### src/rtl/instr_fetch_if.sv
// Instruction-memory read port: fetch unit is the master, memory the slave.
// IM_DATA is only meaningful in the cycle IM_ACK is high.
interface instr_fetch_if #(
    parameter int unsigned PC_W = 16
);
    logic            IM_REQ;
    logic [PC_W-1:0] IM_ADDR;
    logic            IM_ACK;
    logic [31:0]     IM_DATA;

    modport master (output IM_REQ, output IM_ADDR, input IM_ACK, input IM_DATA);
    modport slave  (input IM_REQ, input IM_ADDR, output IM_ACK, output IM_DATA);
endinterface

### src/rtl/instr_fetch.sv
// Instruction fetch unit: requests the word at PC, latches it into IR, holds it
// for the control unit, then advances PC on W_PC.
module instr_fetch #(
    parameter int unsigned     PC_W        = 16,
    parameter logic [PC_W-1:0] RESET_PC    = '0,
    parameter int unsigned     TIMEOUT_CYC = 255
) (
    input  logic            CLK,
    input  logic            RESET,
    input  logic            W_PC,
    input  logic            TAKEN,
    input  logic [PC_W-1:0] TARGET,
    instr_fetch_if.master   im,
    output logic [PC_W-1:0] PC,
    output logic            IR_VALID,
    output logic            STALL,
    output logic [2:0]      TYPE,
    output logic [4:0]      op,
    output logic [3:0]      RD,
    output logic [3:0]      RA,
    output logic [3:0]      RB,
    output logic [15:0]     IMM,
    output logic            ILLEGAL,
    output logic            TIMEOUT,
    output logic            SEQ_ERR
);

    localparam int unsigned      CNT_W   = (TIMEOUT_CYC > 1) ? $clog2(TIMEOUT_CYC) : 1;
    localparam logic [CNT_W-1:0] TO_LAST = CNT_W'(TIMEOUT_CYC - 1);

    typedef enum logic [1:0] {S_REQ, S_RETRY, S_HOLD} state_e;

    state_e           state, state_nxt;
    logic [31:0]      ir;
    logic [CNT_W-1:0] wait_cnt;
    logic             to_hit;

    assign to_hit = (wait_cnt == TO_LAST);

    always_ff @(posedge CLK or negedge RESET) begin
        if (!RESET) state <= S_REQ;
        else        state <= state_nxt;
    end

    always_comb begin
        state_nxt = state;
        case (state)
            S_REQ: begin
                if (im.IM_ACK)   state_nxt = S_HOLD;
                else if (to_hit) state_nxt = S_RETRY;
            end
            S_RETRY: state_nxt = S_REQ;
            S_HOLD:  if (W_PC) state_nxt = S_REQ;
            default: state_nxt = S_REQ;
        endcase
    end

    // Request is gated by RESET so it stays low for the whole reset pulse.
    always_comb begin
        im.IM_REQ  = RESET && (state == S_REQ);
        im.IM_ADDR = PC;
    end

    always_ff @(posedge CLK or negedge RESET) begin
        if (!RESET) begin
            PC       <= RESET_PC;
            ir       <= '0;
            IR_VALID <= 1'b0;
            wait_cnt <= '0;
            TIMEOUT  <= 1'b0;
            SEQ_ERR  <= 1'b0;
        end else begin
            // IR_VALID is low exactly in REQ/RETRY, so this flags out-of-sequence advances.
            if (W_PC && !IR_VALID) SEQ_ERR <= 1'b1;
            case (state)
                S_REQ: begin
                    if (im.IM_ACK) begin
                        ir       <= im.IM_DATA;
                        IR_VALID <= 1'b1;
                        wait_cnt <= '0;
                    end else if (to_hit) begin
                        TIMEOUT  <= 1'b1;
                        wait_cnt <= '0;
                    end else begin
                        wait_cnt <= wait_cnt + CNT_W'(1);
                    end
                end
                S_HOLD: begin
                    if (W_PC) begin
                        PC       <= TAKEN ? TARGET : PC + PC_W'(1);
                        IR_VALID <= 1'b0;
                    end
                end
                default: ;
            endcase
        end
    end

    assign STALL   = ~IR_VALID;
    assign TYPE    = ir[31:29];
    assign op      = ir[28:24];
    assign RD      = ir[23:20];
    assign RA      = ir[19:16];
    assign RB      = ir[15:12];
    assign IMM     = ir[15:0];
    assign ILLEGAL = IR_VALID && ir[29] && (ir[30] || ir[31]);

endmodule

### src/flat_wrapper.sv
// flat-port wrapper written by rule: the top's interface ports become plain ports
module instr_fetch_flat 
#(
    parameter int unsigned     PC_W        = 16,
    parameter logic [PC_W-1:0] RESET_PC    = '0,
    parameter int unsigned     TIMEOUT_CYC = 255
)
  (CLK, RESET, W_PC, TAKEN, TARGET, PC, IR_VALID, STALL, TYPE, op, RD, RA, RB, IMM, ILLEGAL, TIMEOUT, SEQ_ERR, im_IM_REQ, im_IM_ADDR, im_IM_ACK, im_IM_DATA);
  instr_fetch_if #(.PC_W(PC_W)) im_i ();
  input  logic CLK;
  input  logic RESET;
  input  logic W_PC;
  input  logic TAKEN;
  input  logic [PC_W-1:0] TARGET;
  output logic [PC_W-1:0] PC;
  output logic IR_VALID;
  output logic STALL;
  output logic [2:0] TYPE;
  output logic [4:0] op;
  output logic [3:0] RD;
  output logic [3:0] RA;
  output logic [3:0] RB;
  output logic [15:0] IMM;
  output logic ILLEGAL;
  output logic TIMEOUT;
  output logic SEQ_ERR;
  output wire logic [$bits(im_i.IM_REQ)-1:0] im_IM_REQ;
  output wire logic [$bits(im_i.IM_ADDR)-1:0] im_IM_ADDR;
  input wire logic [$bits(im_i.IM_ACK)-1:0] im_IM_ACK;
  input wire logic [$bits(im_i.IM_DATA)-1:0] im_IM_DATA;
  assign im_IM_REQ = im_i.IM_REQ;
  assign im_IM_ADDR = im_i.IM_ADDR;
  assign im_i.IM_ACK = im_IM_ACK;
  assign im_i.IM_DATA = im_IM_DATA;
  instr_fetch #(.PC_W(PC_W), .RESET_PC(RESET_PC), .TIMEOUT_CYC(TIMEOUT_CYC)) u_core (.CLK(CLK), .RESET(RESET), .W_PC(W_PC), .TAKEN(TAKEN), .TARGET(TARGET), .im(im_i), .PC(PC), .IR_VALID(IR_VALID), .STALL(STALL), .TYPE(TYPE), .op(op), .RD(RD), .RA(RA), .RB(RB), .IMM(IMM), .ILLEGAL(ILLEGAL), .TIMEOUT(TIMEOUT), .SEQ_ERR(SEQ_ERR));
endmodule
### config.mk
export PLATFORM = asap7
export DESIGN_NAME = instr_fetch_flat
export DESIGN_NICKNAME = d
export VERILOG_FILES = /design/src/rtl/instr_fetch_if.sv /design/src/rtl/instr_fetch.sv /design/src/flat_wrapper.sv
export SDC_FILE = /design/constraint.sdc
export NUM_CORES = 1
export LEC_CHECK = 0
export BUFFER_PORTS_ARGS = -buffer_cell BUFx2_ASAP7_75t_R
export CAP_MARGIN = 20
export CORE_MARGIN = 2
export CORE_UTILIZATION = 57
export CORNER = WC
export CTS_BUF_LIST = BUFx4_ASAP7_75t_R
export DETAILED_ROUTE_END_ITERATION = 7
export HOLD_SLACK_MARGIN = 15.0
export PLACE_DENSITY = 0.95
export SLEW_MARGIN = 10
export SYNTH_ARGS = -nofsm -noshare
export SYNTH_HDL_FRONTEND = slang
export SYNTH_SLANG_ARGS = --single-unit
### constraint.sdc
# times in ps, capacitances in fF
create_clock -name CLK -period 1065 [get_ports CLK]
set_input_delay 159.75 -clock CLK [delete_from_list [all_inputs] [get_ports CLK]]
set_output_delay 159.75 -clock CLK [all_outputs]
set_load 2 [all_outputs]
==> results of run 1 <==
==> registers in the layout (all words and copies together), names as in the netlist <==
register         cells
u_core.state         2
u_core.IR_VALID      1
u_core.SEQ_ERR       1
u_core.wait_cnt      8
u_core.PC           16
u_core.TIMEOUT       1
u_core.ir           32
==> area by class of cell <==
cell class / instances / area, um^2
sequential: 61 / 23.12
fill: 404 / 20.76
multi-input combinational: 191 / 18.74
timing repair buffer: 129 / 9.433
inverter: 63 / 2.756
tie: 61 / 2.668
tap: 66 / 1.925
clock buffer: 9 / 0.9185
clock inverter: 7 / 0.5103
==> power breakdown <==
part           internal (uW)  switching, uW
clock                   13.9           20.2
combinational           33.2           36.5
sequential              61.2           13.4
==> cell families (layout without fill, tap and decap cells) <==
family          Yosys count  after routing  synth area share [%]
flops                    61             61                 48.31
buf+inv                 104            208                 12.46
xor+xnor                  2              2                0.6701
other cells               1             61               0.09138
simple gates            104            104                 20.29
compound gates           85             85                 18.18
==> through the flow <==
stage | util [%] | power, uW | std cells | hold slack, ps | instance area (um^2)
floorplan | - | 125.1 | 417 | 77.93 | 50.49
global placement | 72.55 | 144.5 | 571 | 81.75 | 58.64
detailed placement | 72.55 | 146.3 | 571 | 82.14 | 58.64
CTS | 74.31 | 179.5 | 587 | 82.05 | 60.07
global route | 74.31 | 186.1 | 587 | 76.18 | 60.07
finish | 74.31 | 178.9 | 587 | 78.82 | 60.07
==> placed cells by master, fill, tap and decap left out, types with 6 or more instances in the layout <==
master	instances
OAI21x1	6
AND3x1	13
OA21x2	9
INVx1	63
OR4x1	11
NAND2x1	11
OR5x1	8
OR3x1	17
BUFx2	127
BUFx4	9
TIEHIx1	61
AO21x1	46
DFFASRHQNx1	61
NOR2x1	35
==> worst register-to-register path, delay by kind of cell (launching register included) <==
kind | cells | stage delay, ps
AO/OA/AOI/OAI | 1 | 41
flip-flops | 1 | 133
buffers and inverters | 1 | 150
AND/OR/NAND/NOR | 2 | 216
==> worst max-delay path by stage <==
stage / start / to
5_1_grt: u_core.state[1] / u_core.ir[23]
3_3_place_gp: im_IM_ACK / u_core.ir[19]
4_1_cts: u_core.state[1] / u_core.ir[23]
2_1_floorplan: W_PC / u_core.PC[4]
6_report: u_core.state[1] / u_core.ir[23]
3_5_place_dp: im_IM_ACK / u_core.ir[23]
==> per-layer routing <==
metal	track usage, %	part of all wire, %	vias up
M1	-	-	1413
M2	14.59	30	1940
M3	16.16	49	327
M4	4.004	12	98
M5	4.952	9.8	0
M6	0	0	0
M7	0	0	-
==> impl_metrics.csv, run 1 <==
group,metric,value,unit
logic_synthesis,synth_most_common_cell,"INVx1",
floorplan,fp.dieH,13.16,um
routing,wl_m3,571,um
global_route,grt_pass1_vias,3630,
placed_design,gp_congestion,0.5553,
sta,skew,6.190,ps
clock_tree,worstSkewPairLatency,90,ps
logic_synthesis,ys_warn_count,1,
flow_run,maxCapViolCount,0,
setup_path,cp_slowest_cell,"AND3x1",
power,peakVddDrop,0.9505,mV
power,p_leak,0.5298,uW
clock_tree,ctsHoldBuffers,0,
logic_synthesis,yosysUniqueCellTypes,30,
clock_tree,cts-root-buf,"BUFx4",
sta,hold_viol,0,
clock_tree,cts_setup_buffers,0,
sta,final.min_clock_period,544.1,ps
setup_path,regToRegStartpoint,"u_core.state[1]",
placed_design,numPortBuffers,126,
floorplan,core,80.83,um^2
routing,wl_m4,137,um
routing,vias_per_cell,6.436,
run_status,status,"finished, final reports clean",
logic_synthesis,syn_inst,357,
sta,maxSlewViolCount,0,
logic_synthesis,synth.avg_cell_area,0.1341,um^2
clock_tree,cts_made_buffers,9,
clock_tree,post_cts_resize_count,0,
setup_path,slowest_delay,158,ps
sta,postLayoutSetupSlackWorst,520.9,ps
routing,drt_iter0_markers,115,
logic_synthesis,synth_area_leader_cell,"DFFASRHQNx1",
setup_path,crit_fanout,46,
logic_synthesis,seq_area_frac_synth,48.31,%
power,power-per-cell-area,2978,mW/mm^2
global_route,overflow,0,
setup_path,cp.depth,4,
logic_synthesis,syn-cell-area,47.87,um^2
setup_path,required,1149,ps
global_route,grt_pass1_wl,1830,um
logic_synthesis,synth_area_leaders,"DFFASRHQNx1 (48%), AO21x1 (8.4%), NOR2x1 (6.4%)",
setup_path,critical_path_class,"reg -> reg",
global_route,grt_util_all_layers,8.065,%
global_route,grt_max_degree,47,
routing,wl_per_cell,1.995,um
floorplan,io_pins,127,
setup_path,rr_worst_depth,4,
clock_tree,h-tree-depth,3,
floorplan,dieArea,173.3,um^2
logic_synthesis,netlist.area_leader.share,48.31,%
cells_and_area,nNetsFinal,569,
setup_path,r2r_slack,521,ps
sta,finalSetupTns,0,ps
floorplan,rows,33,
logic_synthesis,synth_commonest_cells,"INVx1 (63), DFFASRHQNx1 (61), AO21x1 (46)",
placed_design,dp_slack,488.2,ps
setup_path,cp_data_arrival_time,628,ps
sta,max_freq,1.838,GHz
sta,worst_pin_slew,251.2,ps
clock_tree,tritoncts,"done",
cells_and_area,drive_above_1_share,32.82,%
sta,max_slew_margin,21.51,%
cells_and_area,antenna_cells,0,
logic_synthesis,ys_ff_latch,61,
logic_synthesis,async_flop_share,100.0,%
sta,setup_violations,0,
setup_path,r2r_end,"u_core.ir[23]",
setup_path,worst-path-buf-inv,1,
sta,rsz0062_at_grt,"false",
routing,wirelength,1171,um
routing,wl_m2,346,um
clock_tree,clockBufferDepth,2,
routing,drc,0,
logic_synthesis,synth_ff_type,"DFFASRHQNx1",
setup_path,cp_cell_sequence,"AND3x1, BUFx3, NOR2x1, AO21x1",
floorplan,start_util,59.22,%
floorplan,die_w,13.16,um
setup_path,cp-end-kind,"flop",
sta,period_share,51.09,%
clock_tree,clock-sinks,61,
setup_path,worst_setup_path_start_kind,"flop",
routing,firstDrtPassIters,3,
cells_and_area,syn2layout_area_growth,25.50,%
setup_path,path_delay_family,"simple AND/OR/NAND/NOR gates",
routing,drtAntennaViolNets,0,
worst_hold_path,hold_path_class,"in -> async",
routing,dr_total_vias,3778,
placed_design,dp_hpwl,934.8,um
clock_tree,clk_pin_slew,34,ps
Note: power is estimated with default switching activity, not from simulation.
==> inputs of run 2 (changes only) <==
--- a/config.mk
+++ b/config.mk
@@ -5,10 +5,11 @@
 export SDC_FILE = /design/constraint.sdc
 export NUM_CORES = 1
 export LEC_CHECK = 0
+export ABC_AREA = 1
 export BUFFER_PORTS_ARGS = -buffer_cell BUFx2_ASAP7_75t_R
 export CAP_MARGIN = 20
 export CORE_MARGIN = 2
-export CORE_UTILIZATION = 57
+export CORE_UTILIZATION = 54
 export CORNER = WC
 export CTS_BUF_LIST = BUFx4_ASAP7_75t_R
 export DETAILED_ROUTE_END_ITERATION = 7
==> constraint.sdc (replaced) <==
# times in ps, capacitances in fF
create_clock -name CLK -period 550 [get_ports CLK]
set_input_delay 82.5 -clock CLK [delete_from_list [all_inputs] [get_ports CLK]]
set_output_delay 82.5 -clock CLK [all_outputs]
set_load 2 [all_outputs]
==> impl_metrics.csv, run 2 <==
group,metric,value,unit
cells_and_area,antenna_cells,0,
sta,hold_viol,0,
floorplan,io_pins,127,
clock_tree,clockBufferDepth,2,
logic_synthesis,syn-cell-area,50.77,um^2
cells_and_area,syn2layout_area_growth,26.13,%
sta,maxSlewViolCount,0,
global_route,overflow,0,
logic_synthesis,async_flop_share,100.0,%
cells_and_area,nNetsFinal,607,
placed_design,gp_congestion,0.5491,
sta,rsz0062_at_grt,"false",
clock_tree,post_cts_resize_count,0,
cells_and_area,n_fill_cell,473,
sta,finalSetupTns,0,ps
setup_path,worst_setup_path_start_kind,"flop",
logic_synthesis,netlist.area_leader.share,45.55,%
clock_tree,cts_made_buffers,9,
cells_and_area,largest_reg_flops,32,
power,p_leak,0.5655,uW
floorplan,fp.dieH,13.70,um
logic_synthesis,synth_commonest_cells,"INVx1 (68), NOR2x1 (63), DFFASRHQNx1 (61)",
logic_synthesis,ys_warn_count,1,
clock_tree,worstSkewPairLatency,89,ps
routing,drt_iter0_markers,90,
clock_tree,clk_pin_slew,33,ps
logic_synthesis,ys_ff_latch,61,
placed_design,dp_hpwl,966.6,um
global_route,gr-usage-m2,16.87,%
global_route,grt_pass1_wl,1863,um
routing,vias_per_cell,6.083,
logic_synthesis,synth_most_common_cell,"INVx1",
clock_tree,clock-sinks,61,
clock_tree,h-tree-depth,3,
routing,wl_per_cell,1.866,um
worst_hold_path,hold_path_class,"in -> reg",
cells_and_area,fin_area,64.04,um^2
sta,max_slew_margin,27.47,%
clock_tree,tritoncts,"done",
placed_design,numPortBuffers,126,
sta,final.min_clock_period,425.4,ps
cells_and_area,fin_util,70.50,%
logic_synthesis,yosysUniqueCellTypes,27,
logic_synthesis,synth.avg_cell_area,0.1319,um^2
sta,period_share,77.34,%
power,peakVddDrop,1.840,mV
routing,drc,0,
clock_tree,cts_setup_buffers,0,
setup_path,cp-end-kind,"flop",
setup_path,required,607,ps
global_route,grt_max_degree,62,
sta,max_freq,2.351,GHz
logic_synthesis,seq_area_frac_synth,45.55,%
routing,wirelength,1174,um
global_route,grt_pass1_vias,3518,
routing,firstDrtPassIters,2,
setup_path,r2r_slack,125,ps
logic_synthesis,synth_ff_type,"DFFASRHQNx1",
logic_synthesis,syn_inst,385,
clock_tree,cts-root-buf,"BUFx4",
sta,skew,5.916,ps
floorplan,rows,35,
placed_design,dp_slack,127.5,ps
floorplan,die_w,13.70,um
setup_path,critical_path_class,"reg -> reg",
floorplan,dieArea,187.6,um^2
sta,postLayoutSetupSlackWorst,124.6,ps
sta,whs,18.76,ps
global_route,grt_util_all_layers,7.567,%
power,power-per-cell-area,5800,mW/mm^2
placed_design,post_dp_cell_area,62.55,um^2
sta,setup_violations,0,
cells_and_area,layout.cells.most_common,"BUFx2",
floorplan,core,90.83,um^2
logic_synthesis,synth_area_leaders,"DFFASRHQNx1 (46%), NOR2x1 (11%), AO21x1 (7.1%)",
cells_and_area,largest_register,"u_core.ir",
floorplan,start_util,55.89,%
clock_tree,ctsHoldBuffers,0,
cells_and_area,reg_top3,"u_core.ir x32, u_core.PC x16, u_core.wait_cnt x8",
cells_and_area,drive_above_1_share,31.31,%
cells_and_area,final_cell_mix,"BUFx2 (129), INVx1 (68), NOR2x1 (63), DFFASRHQNx1 (61), TIEHIx1 (61)",
run_status,status,"finished, final reports clean",
global_route,grt_use_m4,3.666,%
setup_path,cp_data_arrival_time,482,ps
global_route,grtUsagem3,13.75,%
routing,drtAntennaViolNets,0,
setup_path,crit_fanout,15,
global_route,busiest_layer,"M2",
flow_run,maxCapViolCount,0,
logic_synthesis,synth_area_leader_cell,"DFFASRHQNx1",
sta,worst_pin_slew,232.1,ps
routing,dr_total_vias,3826,
## run 2: critical path, stage by stage (launching register included)
cell and delay, ps:
DFFASRHQNx1 109, INVx1 26, NOR2x1 23, NAND2x1 64
INVx2 82, OAI21x1 37, AOI21x1 26, AOI21x1 24
## run 2: worst paths after layout
path / end / cells past startpoint / start
min in group asynchronous: u_core.ir[15] / 2 / RESET
max: u_core.PC[1] / 7 / u_core.state[0]
max reg2reg: u_core.PC[1] / 7 / u_core.state[0]
min reg2reg: u_core.TIMEOUT / 2 / u_core.TIMEOUT
max in group asynchronous: u_core.wait_cnt[1] / 2 / RESET
min: u_core.ir[5] / 2 / im_IM_DATA[5]
## run 2: metal layers
layer | vias up | wire (um)
M1 | 1450 | -
M2 | 2001 | 427
M3 | 310 | 526
M4 | 65 | 158
M5 | 0 | 61
M6 | 0 | 0
M7 | - | 0
## run 2: report_power, final
| part | switching [uW] | internal (uW) |
|---|---|---|
| Combinational | 89.8 | 68.7 |
| Sequential | 26.2 | 119 |
| Clock | 38.4 | 29.2 |
## run 2: logic make-up after synthesis
group           synth area share [%]
flops                          45.55
xor+xnor                      0.9477
simple gates                   22.57
buf+inv                        11.29
other cells                  0.08616
compound gates                 19.56
## run 2: area by class of cell
type                       count  area [um^2]  area share [%]
multi-input combinational    218        21.87           34.15
clock inverter                 6       0.4666          0.7286
clock buffer                  10        1.021           1.594
inverter                      71        3.149           4.918
sequential                    61        23.12           36.11
timing repair buffer         132        9.696           15.14
tie                           61        2.668           4.167
tap                           70        2.041           3.188
## run 2: metrics by stage
| stage | power (uW) | instances |
|---|---|---|
| after floorplan | 261.6 | 445 |
| after global placement | 304.2 | 613 |
| after detailed placement | 307.5 | 613 |
| after CTS | 374.2 | 629 |
| after global routing | 387.4 | 629 |
| final | 371.4 | 629 |
==> inputs of run 3 (changes only) <==
--- a/config.mk
+++ b/config.mk
@@ -5,16 +5,16 @@
 export SDC_FILE = /design/constraint.sdc
 export NUM_CORES = 1
 export LEC_CHECK = 0
-export ABC_AREA = 1
+export ABC_AREA = 0
 export BUFFER_PORTS_ARGS = -buffer_cell BUFx2_ASAP7_75t_R
 export CAP_MARGIN = 20
 export CORE_MARGIN = 2
-export CORE_UTILIZATION = 54
+export CORE_UTILIZATION = 48
 export CORNER = WC
 export CTS_BUF_LIST = BUFx4_ASAP7_75t_R
 export DETAILED_ROUTE_END_ITERATION = 7
 export HOLD_SLACK_MARGIN = 15.0
-export PLACE_DENSITY = 0.95
+export PLACE_DENSITY = 0.92
 export SLEW_MARGIN = 10
 export SYNTH_ARGS = -nofsm -noshare
 export SYNTH_HDL_FRONTEND = slang
==> constraint.sdc (replaced) <==
# times in ps, capacitances in fF
create_clock -name CLK -period 370 [get_ports CLK]
set_input_delay 55.5 -clock CLK [delete_from_list [all_inputs] [get_ports CLK]]
set_output_delay 55.5 -clock CLK [all_outputs]
set_load 2 [all_outputs]
==> impl_metrics.csv, run 3 (synthesis gave the netlist of run 1 again) <==
group,metric,value,unit
routing,drt_iter0_markers,166,
global_route,grt_util_all_layers,7.847,%
setup_path,slowest_delay,111,ps
sta,setup_violations,1,
run_status,violations,"setup timing",
placed_design,post_dp_cell_area,61.09,um^2
floorplan,io_pins,127,
power,power-per-cell-area,8239,mW/mm^2
sta,skew,6.248,ps
cells_and_area,antenna_cells,0,
setup_path,critical_path_class,"reg -> out",
clock_tree,worstSkewPairLatency,89,ps
cells_and_area,n_fill_cell,475,
worst_hold_path,hold_path_class,"in -> async",
cells_and_area,drive_above_1_share,41.58,%
sta,max_freq,2.692,GHz
placed_design,dp_hpwl,996.4,um
run_status,status,"finished with violations",
clock_tree,cts_made_buffers,9,
setup_path,crit_top_cell,"BUFx3",
sta,max_slew_margin,41.46,%
clock_tree,tritoncts,"done",
cells_and_area,largest_register,"u_core.ir",
clock_tree,clockBufferDepth,2,
sta,worst_pin_slew,187.3,ps
setup_path,r2r_slack,6,ps
sta,postLayoutSetupSlackWorst,-1.428,ps
setup_path,regToRegStartpoint,"u_core.PC[3]",
sta,rsz0062_at_grt,"true",
global_route,overflow,0,
setup_path,path_delay_family,"flip-flops",
floorplan,fp.dieH,13.99,um
routing,wl_per_cell,1.976,um
setup_path,cp_slowest_cell,"DFFASRHQNx1",
global_route,grt_pass1_vias,3969,
setup_path,r2r_end,"u_core.PC[15]",
global_route,grt_max_degree,62,
setup_path,worst-path-buf-inv,2,
routing,highest_layer,"M5",
setup_path,worst_setup_path_start_kind,"flop",
power,p_leak,0.6246,uW
setup_path,cp-end-kind,"output pin",
global_route,grt_pass1_wl,1994,um
setup_path,cp_cell_sequence,"BUFx3, AND3x1, BUFx3",
sta,maxSlewViolCount,0,
routing,wirelength,1316,um
cells_and_area,fin_area,66.21,um^2
cells_and_area,layout.cells.most_common,"BUFx2",
sta,final.min_clock_period,371.4,ps
setup_path,crit_fanout,5,
routing,wl_m4,150,um
clock_tree,cts-root-buf,"BUFx4",
floorplan,die_w,13.99,um
flow_run,maxCapViolCount,0,
setup_path,rr_worst_depth,5,
clock_tree,h-tree-depth,3,
routing,wl_m3,682,um
floorplan,core,96.05,um^2
routing,drc,0,
sta,hold_viol,0,
placed_design,numPortBuffers,126,
setup_path,required,315,ps
sta,whs,14.12,ps
setup_path,cp_data_arrival_time,316,ps
cells_and_area,reg_top3,"u_core.ir x32, u_core.PC x16, u_core.wait_cnt x8",
floorplan,rows,36,
sta,period_share,100.4,%
floorplan,start_util,49.83,%
floorplan,dieArea,195.6,um^2
cells_and_area,largest_reg_flops,32,
clock_tree,clk_pin_slew,35,ps
routing,drtAntennaViolNets,0,
routing,firstDrtPassIters,4,
power,peakVddDrop,2.856,mV
cells_and_area,syn2layout_area_growth,38.32,%
routing,wl_m2,380,um
clock_tree,clock-sinks,61,
cells_and_area,nNetsFinal,642,
routing,dr_total_vias,4231,
cells_and_area,final_cell_mix,"BUFx2 (186), DFFASRHQNx1 (61), TIEHIx1 (61), INVx1 (60), AO21x1 (46)",
routing,vias_per_cell,6.353,
placed_design,gp_congestion,0.5816,
## run 3: cell count changes in the layout (fill, tap and decap cells not counted), sizes merged, moves of 8 or more
| cell | delta |
|---|---|
| AOI21 | -12 |
| NAND2 | -19 |
| BUF | +70 |
| NOR2 | -29 |
| AND3 | +8 |
| OAI21 | -15 |
| INV | -8 |
| OR5 | +8 |
| OR3 | +17 |
| OR4 | +11 |
## run 3: cell type report
class	count	area [um^2]	share of cell area, %
multi-input cells	191	18.74	28.30
clock inverters	6	0.4811	0.7267
flip-flops and latches	61	23.12	34.93
well taps	72	2.100	3.171
clock buffers	10	1.021	1.542
tie cells	61	2.668	4.030
repair buffers	202	15.28	23.08
inverters	63	2.799	4.228
## run 3: per-stage QoR
| stage | utilization [%] | setup slack, ps | setup TNS [ps] | cells | total power (uW) |
|---|---|---|---|---|---|
| floorplan | - | -25.08 | -80.64 | 417 | 359.3 |
| global placement | 63.60 | 13.28 | 0 | 602 | 430.7 |
| detailed placement | 63.60 | 4.211 | 0 | 602 | 436.3 |
| CTS | 68.34 | -0.5899 | -0.5899 | 659 | 544.3 |
| global route | 68.93 | -12.21 | -12.55 | 666 | 566.4 |
| finish | 68.93 | -1.428 | -1.428 | 666 | 545.5 |
## run 3: where the power goes
group | switching, uW | internal (uW)
combinational | 126 | 113
clock | 58.3 | 43.7
sequential | 27.2 | 176
total | 212 | 333
## run 3: routing by layer
metal / GRT usage [%] / up-vias
M7: 0 / -
M6: 0 / 0
M5: 3.642 / 0
M4: 2.951 / 91
M3: 17.14 / 375
M2: 14.43 / 2206
M1: - / 1559
## run 3: repair_timing
item,4_1_cts,5_1_grt
endpoints found under the setup margin,4,8
gates cloned,0,0
hold buffers,39,7
setup buffers,2,0
resized for setup,3,4
hold endpoints to repair,40,7
pin swaps,0,1
## run 3: worst max-delay path by stage
stage          cells after the start       endpoint  slack (ps)            start
2_1_floorplan                      5   u_core.PC[7]         -25     u_core.PC[1]
3_3_place_gp                       5  u_core.PC[15]          13     u_core.PC[3]
3_5_place_dp                       5  u_core.PC[15]           4     u_core.PC[3]
4_1_cts                            3      im_IM_REQ        -0.6  u_core.state[0]
5_1_grt                            3      im_IM_REQ         -12  u_core.state[0]
6_report                           3      im_IM_REQ          -1  u_core.state[0]
## run 3: worst register-to-register path, stage by stage (launching register included)
cell,delay (ps)
DFFASRHQNx1,98
OR4x1,77
BUFx3,46
NOR3x1,32
AND5x1,62
OR3x1,25
